`src/rtl/jtag_pkg.sv`:
```
// JTAG TAP shared definitions.
// State encoding and fixed instruction opcodes.
package jtag_pkg;

    typedef enum logic [3:0] {
        ST_TLR      = 4'h0,
        ST_RTI      = 4'h1,
        ST_SEL_DR   = 4'h2,
        ST_CAP_DR   = 4'h3,
        ST_SHIFT_DR = 4'h4,
        ST_EXIT1_DR = 4'h5,
        ST_PAUSE_DR = 4'h6,
        ST_EXIT2_DR = 4'h7,
        ST_UPD_DR   = 4'h8,
        ST_SEL_IR   = 4'h9,
        ST_CAP_IR   = 4'ha,
        ST_SHIFT_IR = 4'hb,
        ST_EXIT1_IR = 4'hc,
        ST_PAUSE_IR = 4'hd,
        ST_EXIT2_IR = 4'he,
        ST_UPD_IR   = 4'hf
    } tap_state_e;

    localparam int unsigned OP_IDCODE  = 1;
    localparam logic [31:0] OP_BYPASS  = '1;
    localparam int unsigned IDCODE_LEN = 32;

endpackage

```
`src/rtl/jtag_tap_fsm.sv`:
```
// JTAG TAP 16-state controller.
// Advances on tck rise per tms; exposes one-hot state flags.
module jtag_tap_fsm
    import jtag_pkg::*;
(
    input  logic tck,
    input  logic trst,
    input  logic tms,
    output logic tlr,
    output logic capture_ir,
    output logic shift_ir,
    output logic update_ir,
    output logic capture_dr,
    output logic shift_dr,
    output logic update_dr
);

    tap_state_e state;
    tap_state_e state_nxt;

    // State register, returns to Test-Logic-Reset on trst
    always_ff @(posedge tck or negedge trst) begin
        if (!trst) state <= ST_TLR;
        else       state <= state_nxt;
    end

    // Next-state transitions and per-state flags
    always_comb begin
        state_nxt  = state;
        tlr        = 1'b0;
        capture_ir = 1'b0;
        shift_ir   = 1'b0;
        update_ir  = 1'b0;
        capture_dr = 1'b0;
        shift_dr   = 1'b0;
        update_dr  = 1'b0;
        unique case (state)
            ST_TLR: begin
                tlr       = 1'b1;
                state_nxt = tms ? ST_TLR : ST_RTI;
            end
            ST_RTI:      state_nxt = tms ? ST_SEL_DR : ST_RTI;
            ST_SEL_DR:   state_nxt = tms ? ST_SEL_IR : ST_CAP_DR;
            ST_CAP_DR: begin
                capture_dr = 1'b1;
                state_nxt  = tms ? ST_EXIT1_DR : ST_SHIFT_DR;
            end
            ST_SHIFT_DR: begin
                shift_dr  = 1'b1;
                state_nxt = tms ? ST_EXIT1_DR : ST_SHIFT_DR;
            end
            ST_EXIT1_DR: state_nxt = tms ? ST_UPD_DR : ST_PAUSE_DR;
            ST_PAUSE_DR: state_nxt = tms ? ST_EXIT2_DR : ST_PAUSE_DR;
            ST_EXIT2_DR: state_nxt = tms ? ST_UPD_DR : ST_SHIFT_DR;
            ST_UPD_DR: begin
                update_dr = 1'b1;
                state_nxt = tms ? ST_SEL_DR : ST_RTI;
            end
            ST_SEL_IR:   state_nxt = tms ? ST_TLR : ST_CAP_IR;
            ST_CAP_IR: begin
                capture_ir = 1'b1;
                state_nxt  = tms ? ST_EXIT1_IR : ST_SHIFT_IR;
            end
            ST_SHIFT_IR: begin
                shift_ir  = 1'b1;
                state_nxt = tms ? ST_EXIT1_IR : ST_SHIFT_IR;
            end
            ST_EXIT1_IR: state_nxt = tms ? ST_UPD_IR : ST_PAUSE_IR;
            ST_PAUSE_IR: state_nxt = tms ? ST_EXIT2_IR : ST_PAUSE_IR;
            ST_EXIT2_IR: state_nxt = tms ? ST_UPD_IR : ST_SHIFT_IR;
            ST_UPD_IR: begin
                update_ir = 1'b1;
                state_nxt = tms ? ST_SEL_DR : ST_RTI;
            end
            default:     state_nxt = ST_TLR;
        endcase
    end

endmodule

```
`src/rtl/jtag_tap_multi_dr.sv`:
```
// JTAG TAP with IDCODE, BYPASS and N_USER user data registers.
// One shared DR shift register; tdo launched on tck fall.
module jtag_tap_multi_dr
    import jtag_pkg::*;
#(
    parameter int          IR_WIDTH      = 4,
    parameter int          N_USER        = 2,
    parameter int          USER_DR_WIDTH = 32,
    parameter logic [31:0] IDCODE_VAL    = 32'h1000_0001,
    parameter int          USER_BASE     = 2
) (
    input  logic                            tck,
    input  logic                            trst,
    input  logic                            tms,
    input  logic                            tdi,
    output logic                            tdo,
    output logic                            tdo_en,
    output logic [IR_WIDTH-1:0]             ir_out,
    input  logic [N_USER*USER_DR_WIDTH-1:0] user_capture_data,
    output logic [N_USER*USER_DR_WIDTH-1:0] user_update_data,
    output logic [N_USER-1:0]               user_update_strobe,
    output logic                            tap_reset
);

    localparam int W   = USER_DR_WIDTH;
    localparam int DRW = (W > 32) ? W : 32;

    localparam logic [IR_WIDTH-1:0] IR_IDCODE  = IR_WIDTH'(OP_IDCODE);
    localparam logic [IR_WIDTH-1:0] IR_BYPASS  = OP_BYPASS[IR_WIDTH-1:0];
    localparam logic [IR_WIDTH-1:0] IR_CAPTURE = IR_WIDTH'(2'b01);

    logic tlr;
    logic capture_ir;
    logic shift_ir;
    logic update_ir;
    logic capture_dr;
    logic shift_dr;
    logic update_dr;

    logic [IR_WIDTH-1:0] ir_sr;
    logic [DRW-1:0]      dr_sr;
    logic [DRW-1:0]      dr_cap;
    logic [DRW-1:0]      dr_shift;
    logic                sel_idcode;
    logic [N_USER-1:0]   user_sel;

    jtag_tap_fsm u_fsm (
        .tck        (tck),
        .trst       (trst),
        .tms        (tms),
        .tlr        (tlr),
        .capture_ir (capture_ir),
        .shift_ir   (shift_ir),
        .update_ir  (update_ir),
        .capture_dr (capture_dr),
        .shift_dr   (shift_dr),
        .update_dr  (update_dr)
    );

    assign tap_reset = tlr;

    // Instruction decode; anything not IDCODE or a user opcode is BYPASS
    always_comb begin
        sel_idcode = (ir_out == IR_IDCODE);
        user_sel   = '0;
        for (int i = 0; i < N_USER; i++) begin
            user_sel[i] = !sel_idcode && (ir_out != IR_BYPASS) &&
                          (ir_out == IR_WIDTH'(USER_BASE + i));
        end
    end

    // Capture value and length-aware shift of the selected DR
    always_comb begin
        dr_cap   = '0;
        dr_shift = dr_sr >> 1;
        for (int i = 0; i < N_USER; i++) begin
            if (user_sel[i]) dr_cap = DRW'(user_capture_data[i*W +: W]);
        end
        unique case (1'b1)
            sel_idcode: begin
                dr_cap                 = DRW'(IDCODE_VAL);
                dr_shift[IDCODE_LEN-1] = tdi;
            end
            (|user_sel): dr_shift[W-1] = tdi;
            default:     dr_shift[0]   = tdi;
        endcase
    end

    // IR shift register and active instruction
    always_ff @(posedge tck or negedge trst) begin
        if (!trst) begin
            ir_sr  <= '0;
            ir_out <= IR_IDCODE;
        end else begin
            if (tlr)        ir_out <= IR_IDCODE;
            if (update_ir)  ir_out <= ir_sr;
            if (capture_ir) ir_sr  <= IR_CAPTURE;
            if (shift_ir)   ir_sr  <= {tdi, ir_sr[IR_WIDTH-1:1]};
        end
    end

    // Shared DR shift register
    always_ff @(posedge tck or negedge trst) begin
        if (!trst)           dr_sr <= '0;
        else if (capture_dr) dr_sr <= dr_cap;
        else if (shift_dr)   dr_sr <= dr_shift;
    end

    // User update registers with a one-cycle strobe per update
    always_ff @(posedge tck or negedge trst) begin
        if (!trst) begin
            user_update_data   <= '0;
            user_update_strobe <= '0;
        end else begin
            user_update_strobe <= '0;
            if (update_dr) begin
                for (int i = 0; i < N_USER; i++) begin
                    if (user_sel[i]) begin
                        user_update_data[i*W +: W] <= dr_sr[W-1:0];
                        user_update_strobe[i]      <= 1'b1;
                    end
                end
            end
        end
    end

    // Serial output launched on the falling edge
    always_ff @(negedge tck or negedge trst) begin
        if (!trst) begin
            tdo    <= 1'b0;
            tdo_en <= 1'b0;
        end else begin
            tdo_en <= shift_ir | shift_dr;
            unique case (1'b1)
                shift_ir: tdo <= ir_sr[0];
                shift_dr: tdo <= dr_sr[0];
                default:  tdo <= 1'b0;
            endcase
        end
    end

endmodule

```
`config.mk`:
```
export PLATFORM = ihp-sg13g2
export DESIGN_NAME = jtag_tap_multi_dr
export DESIGN_NICKNAME = d
export VERILOG_FILES = /design/src/rtl/jtag_pkg.sv /design/src/rtl/jtag_tap_fsm.sv /design/src/rtl/jtag_tap_multi_dr.sv
export SDC_FILE = /design/constraint.sdc
export NUM_CORES = 1
export LEC_CHECK = 0
export ABC_AREA = 1
export ABC_CLOCK_PERIOD_IN_PS = 910
export BUFFER_PORTS_ARGS = -buffer_cell sg13g2_buf_2
export CORE_UTILIZATION = 35
export DETAILED_ROUTE_END_ITERATION = 7
export GPL_TIMING_DRIVEN = 0
export PLACE_DENSITY = 0.65
export SYNTH_ARGS = -nofsm -noshare
export SYNTH_HDL_FRONTEND = slang
export SYNTH_SLANG_ARGS = --single-unit
```
`constraint.sdc`:
```
create_clock -name tck -period 0.91 [get_ports tck]
set_input_delay 0.0455 -clock tck [delete_from_list [all_inputs] [get_ports tck]]
set_output_delay 0.0455 -clock tck [all_outputs]
set_load 0.01 [all_outputs]
```
=== After elaboration in Yosys (flattened, before gate mapping) ===
Index checks and enable logic that the tools add are counted.

* Output and inout port bits: 73
* Register bits: 112
* Input port bits: 68

* Reduce and logical (&&, ||, !) cells: 14
* Equal/unequal tests: 19
* Bitwise operators: 1
* Multiplexer cells: 35

{| class="wikitable"
|+ Operator list
! kind !! count
|-
| 32-bit two-way mux || 5
|-
| 4-bit case mux with 12 select lines || 1
|-
| 4-bit == test, second input constant || 8
|-
| 4-bit two-way mux || 8
|-
| 4-bit by 2-bit == test with 1-bit output, second input constant || 4
|-
| 4-bit by 3-bit == test with 1-bit output, second input constant || 4
|-
| 1-bit two-way mux || 14
|-
| 4-bit by 1-bit == test with 1-bit output, second input constant || 2
|-
| 2-bit two-way mux || 4
|-
| 3-bit two-way mux || 2
|-
| 2-bit nonzero test || 3
|-
| 3-bit OR reduction || 2
|-
| 4-bit logical NOT || 1
|-
| 4-bit != test, second input constant || 1
|-
| 2-bit AND reduction || 2
|-
| 2-bit OR reduction || 2
|-
| 1-bit logical AND || 3
|-
| 1-bit case mux with 2 select lines || 1
|-
| 1-bit logical NOT || 1
|-
| 1-bit OR || 1
|}

=== Depth between registers and ports, before layout ===
Gate-level depths: netlist of the first run.

* Depth after elaboration: 8
* Depth in mapped cells: 8

=== By module ===
Synthesis of the first run repeated with hierarchy kept, for this count alone.

* Cells, all modules: 607
* Area, all modules: 9450.0 um2

{| class="wikitable"
|+ Modules (own cells, without submodules)
! module !! sequential area each (um2) !! area each (um2) !! cells each !! times used
|-
| jtag_tap_multi_dr || 5290.8 || 8715.2 || 539 || 1
|-
| jtag_tap_fsm || 196.0 || 734.8 || 68 || 1
|}

==> reports/metrics.cfg, run 1 <==
[finish]
area_growth_pct = 63.7
finalInstanceArea_um2 = 16000
diodes = 0
multi_input_area_um2 = 4180
drive_gt1_share_pct = 45.1
final_util_pct = 59.1
fin_nets = 1038
seqCellArea_um2 = 5500
layoutNonFillerInstCount = 983
nFillCells = 1403

[sta]
drv_fanout = 1
worst_slack_ns = -0.364
finalSetupViolations = 115
fmax_mhz = 785
whs_ns = 0.0168
finalMaxSlewViolations = 0
finalHoldViolations = 0
tns_ns = -33.57
period_minus_slack_ns = 1.27
worst_slew_pin_slew_ns = 0.268
rsz0062_at_grt = true
relSlewSlack_pct = 89.3
fin_crit_sh_pct = 140
clock_skew_ns = 0.0176

[logic_synthesis]
syn_area_um2 = 9770
netlist_instances = 662
yosysMostFrequentCell = nor2_1
avgSynthCellArea_um2 = 14.8
synth_top_area_share_pct = 56.1
ys_warn_count = 1
yosysTopAreaCell = dfrbpq_1
ys.flop_type = dfrbpq_1
synth.net_count = 730
ys_types = 18
ys_seq_area_share_pct = 56.1
synth_common_cells = nor2_1, nand2_1, dfrbpq_1
ys_ff_latch = 112
synth_area_leaders = dfrbpq_1, nor2_1, nand2_1

[floorplanning]
coreArea_um2 = 27100
die_h_um = 202
start_util_pct = 36.1
num_rows = 43
nWellTaps = 0
ios = 141
fp.dieArea_um2 = 40800
fp.dieW_um = 202

[clock_tree]
tritoncts = done
clkLatencyLatePin_ns = 0.31
clockRootBuffer = buf_8
cts_buffer_depth = 2
numCtsBuffers = 17
clk_pin_slew_ns = 0.03
cts.sink_count = 112
htree_levels = 4

[outcome]
violations = fanout limit, setup timing
status = finished, violations left

[detailed_routing]
postRouteAntennaNets = 0
route.detailed.drc = 0
via_per_inst = 5.51
post_drt_wl_per_cell_um = 27.8
drt_iter0_drc = 270
vias = 5412
routed_wl_um = 27300
dr.pass1.iters = 4

[power]
clkPwrFrac_pct = 25.7
power_mw = 16.7
p_sw_share_pct = 23.2
leakagePower_nw = 860
p_int_mw = 12.8
pwr-share-seq_pct = 47.5
ir_drop_mv = 21.7
p_sw_mw = 3.88
powerDensity_nw_per_um2 = 1040
comb_power_share_pct = 26.9

[global_routing]
use_metal2_pct = 23.1
track_usage_pct = 8.76
grt_start_max_net_pins = 17
overflow = 0
grt_use_metal3_pct = 13.0
grt-busiest-layer = Metal2
use_metal4_pct = 0.0325
grt_pass1_vias = 5578
grt_pass1_wl_um = 40500
antenna_found_initial = 0

[critical_path]
crit_fanout = 8
critical_path_class = reg2reg
endpoint_kind = register
arrival_ns = 1.45
required_ns = 1.08
start_kind = register

[flow_run]
max_cap_violations = 0

[worst_hold_path]
hold_path.class = in2reg

[placement]
place.detailed.hpwl_um = 19300
pre_cts_ws_ns = -0.950
placed_cell_area_um2 = 11700
place.detailed.instances = 854
io_buffers = 140
finalWeightedCongestion = 0.531

repair_timing:
action | CTS | global route
pin swaps | 31 | 73
resized for setup | 227 | 139
endpoints found under the setup margin | 117 | 123
hold buffers | 38 | 0
endpoints found under the hold margin | 23 | 0
setup buffers | 65 | 20
per-layer routing:
layer   wire [um]  vias up
Metal2      15900     2506
Metal5         38        -
Metal3      10800      103
Metal1          -     2801
Metal4        547        2
registers in the layout, summed over array words and instances (netlist names):
signal	cells
ir_out	4
ir_sr	4
dr_sr	32
user_update_data	64
u_fsm.state	4
user_update_strobe	2
tdo_en	1
tdo	1
power groups by stage:
stage	Sequential, mW	Clock (mW)	Combinational, mW
final	7.91	4.28	4.48
after global routing	7.95	4.54	4.83
after CTS	7.91	4.34	3.53
after detailed placement	7.96	0.0130	2.37
after global placement	7.96	0.0130	2.22
after floorplan	7.94	0.0130	1.52
critical path, cell delays in order (launching register included):
cell and delay [ns]:
dfrbpq_2 0.19, buf_8 0.08, buf_16 0.07, inv_8 0.02, nand4_1 0.09, buf_2 0.11, buf_1 0.08, nor2_2 0.09
buf_8 0.10, buf_1 0.09, buf_8 0.09, buf_8 0.08, a21oi_2 0.07
cell usage in the layout, fill, tap and decap left out, drive strengths merged:
cell type | synthesis | final
nor3 | 33 | 33
dlygate4sd3 | 0 | 38
buf | 35 | 317
nor2b | 1 | 1
inv | 87 | 88
dfrbpq | 112 | 112
nand3 | 12 | 12
nand4 | 2 | 2
nor2 | 137 | 137
nand2b | 4 | 4
a22oi | 1 | 1
a21oi | 69 | 69
o21ai | 43 | 43
nand2 | 126 | 126
cell families (layout without fill, tap and decap cells):
group	after synthesis	count (layout)	synth area share, %
AOI/OAI and AO/OA	113	113	10.5
buffers and inverters	122	443	8.76
and+or+nand+nor	315	315	24.6
DFF	112	112	56.1
area by class of cell:
type,count,share of cell area (%)
multi-input combinational,428,26.1
buffer,24,3.80
inverter,86,3.23
sequential,112,34.4
clock inverter,2,0.0680
clock buffer,32,5.36
timing repair buffer,299,27.0
worst paths after layout:
| path | startpoint | to | cells after the start | slack, ns |
|---|---|---|---|---|
| min in group asynchronous | trst | dr_sr[30] | 3 | 0.24 |
| max in group asynchronous | trst | tdo_en | 4 | 0.05 |
| worst max-delay path | u_fsm.state[2] | user_update_data[7] | 12 | -0.36 |
| worst min-delay path | user_capture_data[53] | dr_sr[21] | 5 | 0.02 |
| worst min register to register | user_update_data[13] | user_update_data[13] | 2 | 0.29 |
| worst max register to register | u_fsm.state[2] | user_update_data[7] | 12 | -0.36 |
No activity file was read; power rests on OpenSTA's default activity.
==> run 2: changes to the inputs <==
--- a/config.mk
+++ b/config.mk
@@ -5,13 +5,12 @@
 export SDC_FILE = /design/constraint.sdc
 export NUM_CORES = 1
 export LEC_CHECK = 0
-export ABC_AREA = 1
 export ABC_CLOCK_PERIOD_IN_PS = 910
-export BUFFER_PORTS_ARGS = -buffer_cell sg13g2_buf_2
 export CORE_UTILIZATION = 35
 export DETAILED_ROUTE_END_ITERATION = 7
+export DONT_BUFFER_PORTS = 1
 export GPL_TIMING_DRIVEN = 0
-export PLACE_DENSITY = 0.65
+export PLACE_DENSITY = 0.58
 export SYNTH_ARGS = -nofsm -noshare
 export SYNTH_HDL_FRONTEND = slang
 export SYNTH_SLANG_ARGS = --single-unit
==> run 2 against run 1 <==
The flow still finishes with violations (fanout limit, setup timing). Sequential share of layout area is 4.5 points higher. Die area is 3.2% higher. Wire length is 3.1% lower. Largest power group unchanged.
==> reports/metrics.cfg, run 2 <==
[outcome]
status = finished, violations left
violations = fanout limit, setup timing

[logic_synthesis]
yosysMostFrequentCell = dfrbpq_1
ys_types = 25  ; +7
yosysTopAreaCell = dfrbpq_1
ys_ff_latch = 112  ; unchanged
ys.flop_type = dfrbpq_1
avgSynthCellArea_um2 = 20.7  ; +41%
synth.net_count = 557  ; -24%
syn_area_um2 = 10100  ; +3.8%
ys_seq_area_share_pct = 54.1  ; -2.1 points
synth_common_cells = dfrbpq_1, mux2_1, o21ai_1
synth_area_leaders = dfrbpq_1, mux2_1, a221oi_1
ys_warn_count = 1  ; unchanged
netlist_instances = 489  ; -26%
synth_top_area_share_pct = 54.1  ; -2.1 points

[placement]
place.detailed.hpwl_um = 18200  ; -5.5%
pre_cts_ws_ns = -1.05  ; -0.105 ns
finalWeightedCongestion = 0.542  ; +2.1%
placed_cell_area_um2 = 10400  ; -11%
io_buffers = 0  ; -100%
place.detailed.instances = 524  ; -39%

[flow_run]
max_cap_violations = 0  ; unchanged

[floorplanning]
fp.dieArea_um2 = 42100  ; +3.2%
num_rows = 44  ; +2.3%
start_util_pct = 35.9  ; -0.20 points
die_h_um = 205  ; +1.6%
nWellTaps = 0  ; unchanged
ios = 141  ; unchanged
fp.dieW_um = 205  ; +1.6%
coreArea_um2 = 28300  ; +4.4%

[sta]
finalHoldViolations = 0  ; unchanged
finalMaxSlewViolations = 0  ; unchanged
rsz0062_at_grt = true
worst_slew_pin_slew_ns = 0.758  ; +0.490 ns
relSlewSlack_pct = 69.8  ; -20 points
drv_fanout = 5  ; +4
worst_slack_ns = -0.468  ; -0.104 ns
clock_skew_ns = 0.0107  ; -0.00694 ns
finalSetupViolations = 134  ; +17%

[finish]
final_common_cell = dfrbpq_1
top_register = user_update_data
drive_gt1_share_pct = 23.9  ; -21 points
nFillCells = 1512  ; +7.8%
largestRegisters = user_update_data x64, dr_sr x32
mostFrequentLayoutCells = dfrbpq_1, mux2_1, dlygate4sd3_1, buf_8, o21ai_1
largest_register_ffs = 64  ; unchanged
layoutNonFillerInstCount = 654  ; -33%
multi_input_area_um2 = 4090  ; -2.2%
diodes = 0  ; unchanged
finalInstanceArea_um2 = 14100  ; -12%
fin_nets = 709  ; -32%
area_growth_pct = 39.4
seqCellArea_um2 = 5500  ; about the same

[detailed_routing]
vias = 4417  ; -18%
route.detailed.drc = 0  ; unchanged
post_drt_wl_per_cell_um = 40.4  ; +46%
dr.pass1.iters = 4  ; unchanged
drt_iter0_drc = 262  ; -3.0%
postRouteAntennaNets = 0  ; unchanged
via_per_inst = 6.75  ; +23%
routed_wl_um = 26400  ; -3.1%

[clock_tree]
tritoncts = done
clockRootBuffer = buf_8
numCtsBuffers = 17  ; unchanged
clk_pin_slew_ns = 0.03  ; about the same
cts_buffer_depth = 2  ; unchanged
clkLatencyLatePin_ns = 0.31  ; about the same
htree_levels = 4  ; unchanged
cts.sink_count = 112  ; unchanged

[critical_path]
path_cells = or2_2 -> buf_16 -> nor2_2 -> buf_8 -> buf_16 -> a22oi_1 -> inv_1
required_ns = 0.65  ; -0.43 ns
critPathBufInv = 4  ; -5
crit_family = buffers and inverters
slowest_stage = dfrbpq_2
critPathMaxStageDelay_ns = 0.19  ; about the same
path_common_cell = buf_16
endpoint_kind = register
arrival_ns = 1.11  ; -0.34 ns
critical_path_class = reg2reg
start_kind = register
crit_fanout = 3  ; -5
r2r_slack_ns = -0.47  ; -0.10 ns

[global_routing]
grt_pass1_vias = 4702  ; -16%
grt_pass1_wl_um = 37900  ; -6.4%
overflow = 0  ; unchanged
grt_start_max_net_pins = 113  ; +96
antenna_found_initial = 0  ; unchanged
track_usage_pct = 8.25  ; -0.51 points

[power]
powerDensity_nw_per_um2 = 1480  ; +42%
ir_drop_mv = 18.1  ; -16%
leakagePower_nw = 1030  ; +20%

[worst_hold_path]
hold_path.class = in2reg

-- run 2: cell types whose count changed in the layout (fill, tap and decap cells not counted), sizes merged, moves of 3 or more --
cell and delta:
a21o +29, nor2b +3, dlygate4sd3 +28, buf -174
nand3 -6, mux2 +98, a22oi +4, inv -61
a221oi +32, a21oi -47, nor2 -125, nor3 -7
nand2 -111, or2 +5
-- run 2: logic make-up (layout without fill, tap and decap cells) --
family,count (synthesis),after routing,synth area share [%]
AOI/OAI and AO/OA,132,132,14.6
DFF,112,112,54.1
muxes,98,98,17.5
and+or+nand+nor,75,75,6.55
buffers and inverters,71,236,7.06
xor gates and xnor gates,1,1,0.143
-- run 2: layer usage --
layer / track usage, % / up-vias / wire [um]
Metal5: 0 / - / 46
Metal4: 0.464 / 3 / 986
Metal3: 12.8 / 116 / 11500
Metal2: 20.6 / 2099 / 13900
Metal1: - / 2199 / -
-- run 2: where the power goes --
part / internal, mW / switching [mW]
combinational: 3.91 / 3.22
sequential: 8.56 / 0.902
clock: 2.83 / 1.45
-- run 2: timing repair --
action,CTS,global route
cloned,0,0
pin swaps,13,23
hold buffers,59,8
endpoints found under the setup margin,115,115
gates resized for setup,179,58
hold endpoints to repair,89,5
setup buffers,36,8
-- run 2: metrics by stage --
step | utilization, % | setup TNS (ns) | total power, mW | hold WS, ns
after CTS | 48.7 | -28.73 | 20.4 | -0.0745
after global placement | 36.0 | -27.49 | 13.8 | 0.160
after global routing | 50.1 | -41.84 | 21.8 | 0.00302
after detailed placement | 36.9 | -53.00 | 14.2 | 0.165
final | 50.1 | -33.67 | 20.9 | 0.00391
after floorplan | - | -13.05 | 12.5 | 0.143
-- run 2: area by class of cell --
| type | count | area share [%] |
|---|---|---|
| Multi-Input combinational cell | 306 | 28.9 |
| Timing Repair Buffer | 140 | 19.0 |
| Inverter | 25 | 1.12 |
| Clock inverter | 2 | 0.0770 |
| Clock buffer | 32 | 6.07 |
| Sequential cell | 112 | 38.9 |
| Buffer | 37 | 5.87 |
-- run 2: worst reg2reg max path: stages, from the launching register on --
cell	delay, ns
dfrbpq_2	0.19
or2_2	0.16
buf_16	0.09
nor2_2	0.09
buf_8	0.10
buf_16	0.07
a22oi_1	0.07
inv_1	0.04
-- run 2: final timing paths --
path,startpoint,cells after the start,endpoint
worst max-delay path,u_fsm.state[1],7,tdo
worst min-delay path,user_capture_data[1],2,dr_sr[1]
worst max register to register,u_fsm.state[1],7,tdo
worst min register to register,ir_sr[0],1,ir_out[0]
max in group asynchronous,trst,1,dr_sr[16]
min in group asynchronous,trst,0,tdo_en
